[config.mk]
export PLATFORM = ihp-sg13g2
export DESIGN_NAME = dac_tlv5618_sched_flat
export DESIGN_NICKNAME = d
export VERILOG_FILES = /design/src/rtl/dac_tlv5618_sched_if.sv /design/src/rtl/dac_tlv5618_sched.sv /design/src/flat_wrapper.sv
export SDC_FILE = /design/constraint.sdc
export NUM_CORES = 1
export LEC_CHECK = 0
export ABC_AREA = 0
export ABC_CLOCK_PERIOD_IN_PS = 2800
export BUFFER_PORTS_ARGS = -buffer_cell sg13g2_buf_2
export CAP_MARGIN = 30
export CORE_MARGIN = 25
export CORE_UTILIZATION = 40
export DETAILED_ROUTE_END_ITERATION = 8
export SKIP_LAST_GASP = 1
export SYNTH_ARGS = -nofsm -noshare
export SYNTH_HDL_FRONTEND = slang
export SYNTH_SLANG_ARGS = --single-unit
[constraint.sdc]
create_clock -name clk -period 2.8 [get_ports clk]
set_input_delay 0.14 -clock clk [delete_from_list [all_inputs] [get_ports clk]]
set_output_delay 0.14 -clock clk [all_outputs]
set_load 0.005 [all_outputs]
[src/rtl/dac_tlv5618_sched_if.sv]
// Request/command bundle between the two DAC requesters, the scheduler and the TLV5618 serializer.
// Latency and backpressure are defined by the scheduler; this file only groups the signals.
interface dac_tlv5618_sched_if;
   logic        a_valid;
   logic [11:0] a_code;
   logic        a_ready;
   logic        b_valid;
   logic [11:0] b_code;
   logic        b_ready;
   logic        pwr_down;
   logic        dac_start;
   logic [15:0] dac_data;
   logic        dac_done;
   logic        busy;
   logic        err_timeout;

   modport slave (
      input  a_valid, a_code, b_valid, b_code, pwr_down, dac_done,
      output a_ready, b_ready, dac_start, dac_data, busy, err_timeout
   );

   modport master (
      output a_valid, a_code, b_valid, b_code, pwr_down, dac_done,
      input  a_ready, b_ready, dac_start, dac_data, busy, err_timeout
   );
endinterface

[src/rtl/dac_tlv5618_sched.sv]
// Schedules channel A/B code updates into TLV5618 command words, one word per serializer frame.
// Accept->dac_start is 1 cycle; requesters see ready only in IDLE, so they stall for the whole sequence.
module dac_tlv5618_sched #(
   parameter bit          SpdFast       = 1'b1,
   parameter int unsigned GapCycles     = 2,
   parameter int unsigned TimeoutCycles = 1024
) (
   input  logic                  clk,
   input  logic                  rst,
   dac_tlv5618_sched_if.slave    bus
);

   typedef enum logic [1:0] {IDLE, ISSUE, WAIT, GAP} state_t;

   localparam logic [15:0] TO_LAST  = 16'(TimeoutCycles - 2);
   localparam logic [7:0]  GAP_LAST = 8'(GapCycles - 1);

   state_t      state_q;
   logic [15:0] word1_q;
   logic        pend_q;
   logic        start_q;
   logic [15:0] data_q;
   logic        err_q;
   logic [15:0] to_cnt_q;
   logic [7:0]  gap_cnt_q;

   logic [15:0] seq0_d;
   logic [15:0] seq1_d;
   logic        pend_d;
   logic        accept;

   assign accept = bus.a_valid || bus.b_valid;

   // Word = {R1, SPD, PWR, R0, code}; a pair buffers B first so A_LATCH moves both outputs together.
   always_comb begin
      seq0_d = 16'h0000;
      seq1_d = 16'h0000;
      pend_d = 1'b0;
      if (bus.a_valid && bus.b_valid) begin
         seq0_d = {1'b0, SpdFast, bus.pwr_down, 1'b1, bus.b_code};
         seq1_d = {1'b1, SpdFast, bus.pwr_down, 1'b0, bus.a_code};
         pend_d = 1'b1;
      end else if (bus.a_valid) begin
         seq0_d = {1'b1, SpdFast, bus.pwr_down, 1'b0, bus.a_code};
      end else if (bus.b_valid) begin
         seq0_d = {1'b0, SpdFast, bus.pwr_down, 1'b0, bus.b_code};
      end
   end

   always_ff @(posedge clk or posedge rst) begin
      if (rst) begin
         state_q   <= IDLE;
         word1_q   <= 16'h0000;
         pend_q    <= 1'b0;
         start_q   <= 1'b0;
         data_q    <= 16'h0000;
         err_q     <= 1'b0;
         to_cnt_q  <= 16'h0000;
         gap_cnt_q <= 8'h00;
      end else begin
         start_q <= 1'b0;
         err_q   <= 1'b0;
         case (state_q)
            IDLE: begin
               if (accept) begin
                  state_q <= ISSUE;
                  start_q <= 1'b1;
                  data_q  <= seq0_d;
                  word1_q <= seq1_d;
                  pend_q  <= pend_d;
               end
            end
            ISSUE: begin
               to_cnt_q <= 16'h0000;
               state_q  <= WAIT;
            end
            WAIT: begin
               if (bus.dac_done) begin
                  gap_cnt_q <= 8'h00;
                  state_q   <= GAP;
               end else if (to_cnt_q == TO_LAST) begin
                  // Abandon the rest of the sequence; the serializer is assumed stuck.
                  err_q     <= 1'b1;
                  pend_q    <= 1'b0;
                  gap_cnt_q <= 8'h00;
                  state_q   <= GAP;
               end else begin
                  to_cnt_q <= to_cnt_q + 16'd1;
               end
            end
            GAP: begin
               if (gap_cnt_q == GAP_LAST) begin
                  if (pend_q) begin
                     state_q <= ISSUE;
                     start_q <= 1'b1;
                     data_q  <= word1_q;
                     pend_q  <= 1'b0;
                  end else begin
                     state_q <= IDLE;
                  end
               end else begin
                  gap_cnt_q <= gap_cnt_q + 8'd1;
               end
            end
            default: state_q <= IDLE;
         endcase
      end
   end

   assign bus.a_ready     = (state_q == IDLE);
   assign bus.b_ready     = (state_q == IDLE);
   assign bus.busy        = (state_q != IDLE);
   assign bus.dac_start   = start_q;
   assign bus.dac_data    = data_q;
   assign bus.err_timeout = err_q;

endmodule

[src/flat_wrapper.sv]
// flat-port wrapper written by rule: the top's interface ports become plain ports
module dac_tlv5618_sched_flat 
#(
   parameter bit          SpdFast       = 1'b1,
   parameter int unsigned GapCycles     = 2,
   parameter int unsigned TimeoutCycles = 1024
)
  (clk, rst, bus_a_valid, bus_a_code, bus_b_valid, bus_b_code, bus_pwr_down, bus_dac_done, bus_a_ready, bus_b_ready, bus_dac_start, bus_dac_data, bus_busy, bus_err_timeout);
  dac_tlv5618_sched_if bus_i ();
  input  logic clk;
  input  logic rst;
  input wire logic [$bits(bus_i.a_valid)-1:0] bus_a_valid;
  input wire logic [$bits(bus_i.a_code)-1:0] bus_a_code;
  input wire logic [$bits(bus_i.b_valid)-1:0] bus_b_valid;
  input wire logic [$bits(bus_i.b_code)-1:0] bus_b_code;
  input wire logic [$bits(bus_i.pwr_down)-1:0] bus_pwr_down;
  input wire logic [$bits(bus_i.dac_done)-1:0] bus_dac_done;
  output wire logic [$bits(bus_i.a_ready)-1:0] bus_a_ready;
  output wire logic [$bits(bus_i.b_ready)-1:0] bus_b_ready;
  output wire logic [$bits(bus_i.dac_start)-1:0] bus_dac_start;
  output wire logic [$bits(bus_i.dac_data)-1:0] bus_dac_data;
  output wire logic [$bits(bus_i.busy)-1:0] bus_busy;
  output wire logic [$bits(bus_i.err_timeout)-1:0] bus_err_timeout;
  assign bus_i.a_valid = bus_a_valid;
  assign bus_i.a_code = bus_a_code;
  assign bus_i.b_valid = bus_b_valid;
  assign bus_i.b_code = bus_b_code;
  assign bus_i.pwr_down = bus_pwr_down;
  assign bus_i.dac_done = bus_dac_done;
  assign bus_a_ready = bus_i.a_ready;
  assign bus_b_ready = bus_i.b_ready;
  assign bus_dac_start = bus_i.dac_start;
  assign bus_dac_data = bus_i.dac_data;
  assign bus_busy = bus_i.busy;
  assign bus_err_timeout = bus_i.err_timeout;
  dac_tlv5618_sched #(.SpdFast(SpdFast), .GapCycles(GapCycles), .TimeoutCycles(TimeoutCycles)) u_core (.clk(clk), .rst(rst), .bus(bus_i));
endmodule
==> impl_metrics.tcl, run 1 <==
set metrics [dict create \
    hold_slack_ps 16.9 \
    ir_drop_v 0.00629 \
    power.leakage_nw 447 \
    start_util 0.417 \
    worst_pin_slew_ps 568 \
    syn_area_um2 5540 \
    drv_slew 0 \
    drc 0 \
    dieWidth_um 168 \
    critPathLaunchType "flop" \
    syn_inst 336 \
    gp_congestion 0.500 \
    crit-reg2reg-launch "u_core.gap_cnt_q[0]$_DFFE_PP0P_" \
    insertion_delay_ps 330 \
    syn_avg_cell_area_um2 16.5 \
    first_pass_iters 4 \
    ys_seq_area_frac 0.522 \
    crit_arrival_ps 1900 \
    ys_seq_elements 59 \
    nNetsFinal 455 \
    drtIter0Drc 118 \
    num_vias 2678 \
    drt-wirelength-per-cell_um 25.8 \
    routed_via_density 6.26 \
    fin_skew_ps 4.84 \
    setup.worst_path.end_class "flop" \
    switchingPower_mw 0.715 \
    wl_um 11000 \
    grt_pass1_wl_um 17900 \
    p_comb_frac 0.223 \
    finalHoldViolCount 0 \
    cp.required_ps 3010 \
    post-route-period-util 0.602 \
    metal4_length_um 102 \
    maxCapViolCount 0 \
    post-dp-hpwl_um 8330 \
    insertedDiodeCount 0 \
    die-area_um2 28100 \
    cts_tree "built" \
    powerDensity_nw_per_um2 451 \
    slew_headroom 0.774 \
    wl_metal2_um 5980 \
    critPathKind "reg2reg" \
    r2r-end "u_core.bus.dac_data[3]$_DFFE_PP0P_" \
    grt_max_degree 17 \
    cts-htree-levels 4 \
    swShare 0.240 \
    cts_sinks 59 \
    cts-root-buf "buf_4" \
    reg2reg_depth 5 \
    final_common_cell "dfrbpq_1" \
    min_to "u_core.word1_q[1]$_DFFE_PP0P_" \
    numCtsBuffers 17 \
    fmax_mhz 593 \
    yosysWarningCount 1 \
    pwr-share-seq 0.550 \
    violations "max-fanout violations" \
    post-route-util 0.497 \
    clkSlewWorstSetupHoldPaths_ps 30 \
    fp.dieH_um 168 \
    tns_ps 0 \
    gr-total-overflow 0 \
    post-route-min-period_ps 1690 \
    well_tap_count 0 \
    cts.repair.resized 0 \
    power_frac_clock 0.227 \
    drive_above_1_share 0.168 \
    ys_types 28 \
    rsz0062_at_grt "false" \
    dr_wl_metal3_um 4940 \
    hold_class "in2reg" \
    hold_depth 3 \
    layout_common_cells "dfrbpq_1, buf_2, o21ai_1, nand2_1, inv_1" \
    ant_nets 0 \
    syn_nets 366 \
    p_int_mw 2.26 \
    drv_fanout 1 \
    antenna_found_initial 0 \
    grt_use_total 0.0558 \
    area_growth_pct 19.2 \
    grt_pass1_vias 2834 \
    path_max_fanout 8 \
    io_pins 51 \
    status "finished with violations" \
    core_um2 13300 \
    port_buffers 50 \
    cts.path.max_buffers 2 \
    hold_start "bus_a_code[1]" \
    rrSetupSlack_ps 1110 \
    row_count 30 \
    setup_viol 0 \
]
==> metal layers <==
layer,up-vias,share of wire,track usage
Metal1,1408,-,-
Metal2,1243,0.54,0.140
Metal3,27,0.45,0.0883
Metal4,0,0.0093,0
Metal5,-,0,0
==> cell type report <==
class / instances / area (um2)
Clock buffer: 17 / 392
Clock inverter: 5 / 27.2
Fill cell: 799 / 6680
Inverter: 25 / 136
Multi-Input combinational cell: 234 / 2350
Sequential cell: 59 / 2890
Timing Repair Buffer: 88 / 811
==> cell usage after synthesis <==
cell      instances  area share
a21oi_1          14       0.023
xor2_1            1      0.0026
nor2b_1          18       0.029
nand2b_1          3      0.0049
buf_2             3      0.0049
a21o_1           11       0.025
or2_1             2      0.0033
buf_8             1      0.0043
nand2_1          33       0.043
mux2_1           16       0.052
or3_1             2      0.0046
and3_1            1      0.0023
buf_4             2      0.0052
nor4_1            4      0.0079
nand3_1          16       0.026
nor2_1           17       0.022
dfrbpq_1         59        0.52
inv_1            25       0.025
and4_1            3      0.0079
buf_1            12       0.016
nor3_1           10       0.016
or3_2             4       0.010
and2_1            4      0.0065
nand4_1           6       0.012
a21oi_2           1      0.0026
o21ai_1          40       0.065
a22oi_1          26       0.051
nand3b_1          2      0.0046
==> worst max path at each step <==
stage                                          from  cells past startpoint                            endpoint  slack (ps)
floorplan                                       rst                      1  u_core.bus.dac_data[0]$_DFFE_PP0P_        1420
global placement    u_core.gap_cnt_q[0]$_DFFE_PP0P_                      5  u_core.bus.dac_data[7]$_DFFE_PP0P_        1150
detailed placement  u_core.gap_cnt_q[0]$_DFFE_PP0P_                      5  u_core.bus.dac_data[3]$_DFFE_PP0P_        1120
CTS                 u_core.gap_cnt_q[0]$_DFFE_PP0P_                      5  u_core.bus.dac_data[3]$_DFFE_PP0P_        1100
global route        u_core.gap_cnt_q[0]$_DFFE_PP0P_                      5  u_core.bus.dac_data[7]$_DFFE_PP0P_         970
finish              u_core.gap_cnt_q[0]$_DFFE_PP0P_                      5  u_core.bus.dac_data[3]$_DFFE_PP0P_        1110
==> critical path: stages, from the launching register on <==
cell and delay, ps:
dfrbpq_1 250, nor2b_1 160, nand3_1 180, o21ai_1 510
buf_1 270, mux2_1 190
==> power by group through the flow <==
stage,Sequential (mW),Clock [mW],Combinational (mW)
floorplan,1.63,0,0.438
global placement,1.64,0,0.649
detailed placement,1.65,0,0.661
CTS,1.64,0.690,0.673
global route,1.67,0.734,0.754
finish,1.64,0.676,0.663
==> flip-flops by register name, summed over array words and instances, names as in the netlist <==
signal / count
u_core.gap_cnt_q: 8
u_core.bus.dac_start: 1
u_core.bus.dac_data: 16
u_core.state_q: 2
u_core.to_cnt_q: 16
u_core.bus.err_timeout: 1
u_core.pend_q: 1
u_core.word1_q: 14
==> timing repair <==
action	4_1_cts	5_1_grt
hold buffers	9	0
endpoints found under the hold margin	9	0
setup buffers	0	0
==> cells by family after synthesis <==
| family | share of synthesized area |
|---|---|
| simple gates | 0.202 |
| buf+inv | 0.0547 |
| compound gates | 0.167 |
| xor+xnor | 0.00262 |
| mux | 0.0524 |
| flops | 0.522 |
==> stage by stage <==
step           setup WS [ps]  std cells  power, mW  cell area, um2
4_1_cts                 1100        428       3.00            6610
3_3_place_gp            1150        397       2.29            6040
3_5_place_dp            1120        397       2.31            6040
5_1_grt                  966        428       3.16            6610
2_1_floorplan           1420        336       2.06            5540
6_report                1110        428       2.98            6610
No activity file was read; power rests on OpenSTA's default activity.
==> run 2: changes to the inputs <==
--- a/config.mk
+++ b/config.mk
@@ -6,7 +6,7 @@
 export NUM_CORES = 1
 export LEC_CHECK = 0
 export ABC_AREA = 0
-export ABC_CLOCK_PERIOD_IN_PS = 2800
+export ABC_CLOCK_PERIOD_IN_PS = 1600
 export BUFFER_PORTS_ARGS = -buffer_cell sg13g2_buf_2
 export CAP_MARGIN = 30
 export CORE_MARGIN = 25
==> constraint.sdc (replaced) <==
create_clock -name clk -period 1.6 [get_ports clk]
set_input_delay 0.08 -clock clk [delete_from_list [all_inputs] [get_ports clk]]
set_output_delay 0.08 -clock clk [all_outputs]
set_load 0.005 [all_outputs]
==> run 2 against run 1 <==
  * The flow still finishes with violations (max-fanout violations)
  * Register-to-register slack lost 970 ps
  * Cell count grew 3.3%
  * Clock-buffer cell count is the same
  * Clock skew grew 2.2 ps
  * Combinational power grew 76%
  * Fmax grew 16%
  * Core utilization grew 1.2 points
  * Routed wire length grew 2.0%
  * Via count grew 0.19%
  * Sequential cell count is the same
  * Sequential power grew 76%
  * Largest cell class unchanged
==> impl_metrics.tcl, run 2 (synthesis results as in run 1) <==
set metrics [dict create \
    antenna_found_initial 0 \
    tns_ps 0 \
    post-route-min-period_ps 1460 \
    p_total_mw 5.25 \
    crit-reg2reg-launch "u_core.to_cnt_q[10]$_DFFE_PP0P_" \
    dp_cells 406 \
    gr-total-overflow 0 \
    grt_max_degree 17 \
    cts_setup_buffers 0 \
    finalWorstSetupSlack_ps 140 \
    critPathKind "reg2reg" \
    hold_start "bus_dac_done" \
    area_growth_pct 22.0 \
    placed_area_um2 6110 \
    critPathLaunchType "flop" \
    rsz0062_at_grt "false" \
    nNetsFinal 469 \
    rrSetupSlack_ps 140 \
    stdcell_area_um2 6760 \
    first_pass_iters 4 \
    grt_use_total 0.0563 \
    post-route-period-util 0.913 \
    row_count 30 \
    post-place-ws_ps 171 \
    cts-htree-levels 4 \
    drv_fanout 1 \
    final_common_cell "dfrbpq_1" \
    core_um2 13300 \
    fin_skew_ps 7.07 \
    r2r-end "u_core.to_cnt_q[3]$_DFFE_PP0P_" \
    final_cells 442 \
    drv_slew 0 \
    post-dp-hpwl_um 8700 \
    die-area_um2 28100 \
    crit_arrival_ps 1660 \
    cts.repair.resized 0 \
    powerDensity_nw_per_um2 776 \
    insertion_delay_ps 330 \
    gp_congestion 0.494 \
    insertedDiodeCount 0 \
    drtIter0Drc 148 \
    path_max_fanout 8 \
    cp.required_ps 1800 \
    worst_pin_slew_ps 364 \
    drc 0 \
    fp.dieH_um 168 \
    drt-wirelength-per-cell_um 25.4 \
    cts-root-buf "buf_4" \
    numCtsBuffers 17 \
    io_pins 51 \
    violations "max-fanout violations" \
    grt_pass1_wl_um 18100 \
    cts_tree "built" \
    ir_drop_v 0.00733 \
    min_to "u_core.bus.err_timeout$_DFF_PP0_" \
    hold_depth 3 \
    setup.worst_path.end_class "flop" \
    wl_um 11200 \
    clkSlewWorstSetupHoldPaths_ps 30 \
    port_buffers 50 \
    well_tap_count 0 \
    layout_common_cells "dfrbpq_1, buf_2, o21ai_1, buf_1, nand2_1" \
    fmax_mhz 685 \
    num_vias 2683 \
    maxCapViolCount 0 \
    reg2reg_depth 6 \
    cts.path.max_buffers 2 \
    hold_class "in2reg" \
    grt_pass1_vias 2825 \
    drive_above_1_share 0.172 \
    setup_viol 0 \
    start_util 0.417 \
    finalHoldViolCount 0 \
    cts_sinks 59 \
    dieWidth_um 168 \
    slew_headroom 0.855 \
    regArea_um2 2890 \
    power.leakage_nw 448 \
    status "finished with violations" \
    fillCellCount 757 \
    multi_input_area_um2 2350 \
    ant_nets 0 \
    routed_via_density 6.07 \
]
-- run 2: cell types whose count changed in the layout (fill, tap and decap cells not counted) --
cell and delta:
buf_2 +4, buf_1 +5, dlygate4sd3_1 +5
-- run 2: through the flow --
stage          hold slack [ps]  utilization
2_1_floorplan              191            -
3_3_place_gp               266        0.460
3_5_place_dp               266        0.460
4_1_cts                   8.69        0.509
5_1_grt                   16.3        0.509
6_report                  25.4        0.509
-- run 2: worst max path at each step --
stage          slack [ps]                                  to                            start
3_3_place_gp          190     u_core.to_cnt_q[11]$_DFFE_PP0P_  u_core.to_cnt_q[10]$_DFFE_PP0P_
2_1_floorplan         280  u_core.bus.dac_data[0]$_DFFE_PP0P_                              rst
3_5_place_dp          170      u_core.to_cnt_q[3]$_DFFE_PP0P_  u_core.to_cnt_q[10]$_DFFE_PP0P_
4_1_cts               170     u_core.to_cnt_q[13]$_DFFE_PP0P_  u_core.to_cnt_q[10]$_DFFE_PP0P_
6_report              140      u_core.to_cnt_q[3]$_DFFE_PP0P_  u_core.to_cnt_q[10]$_DFFE_PP0P_
5_1_grt                20      u_core.to_cnt_q[3]$_DFFE_PP0P_  u_core.to_cnt_q[10]$_DFFE_PP0P_
-- run 2: routing by layer --
| metal | global-route usage | up-vias | routed length, um |
|---|---|---|---|
| Metal1 | - | 1435 | - |
| Metal2 | 0.139 | 1203 | 5840 |
| Metal3 | 0.0900 | 45 | 5110 |
| Metal4 | 0.00222 | 0 | 298 |
| Metal5 | 0 | - | 0 |
-- run 2: cell type report --
cell class / instances / share of cell area
clock buffers: 17 / 0.0580
inverters: 25 / 0.0201
clock inverters: 5 / 0.00403
multi-input cells: 234 / 0.348
repair buffers: 102 / 0.143
flip-flops and latches: 59 / 0.428
-- run 2: worst max-delay path: stages, from the launching register on --
cell	delay, ps
dfrbpq_1	210
nor4_1	260
nand3_1	200
o21ai_1	240
buf_1	220
or3_2	140
a21oi_1	50
-- run 2: what timing repair did --
item                       in CTS  in global routing
hold buffers                   14                  0
setup endpoints to repair       0                  0
hold endpoints to repair       14                  0
-- run 2: where the power goes --
part           total [mW]  internal [mW]  switching [mW]
Combinational        1.17          0.550           0.616
Sequential           2.89           2.66           0.229
Clock                1.19          0.761           0.425
Total                5.25           3.98            1.27
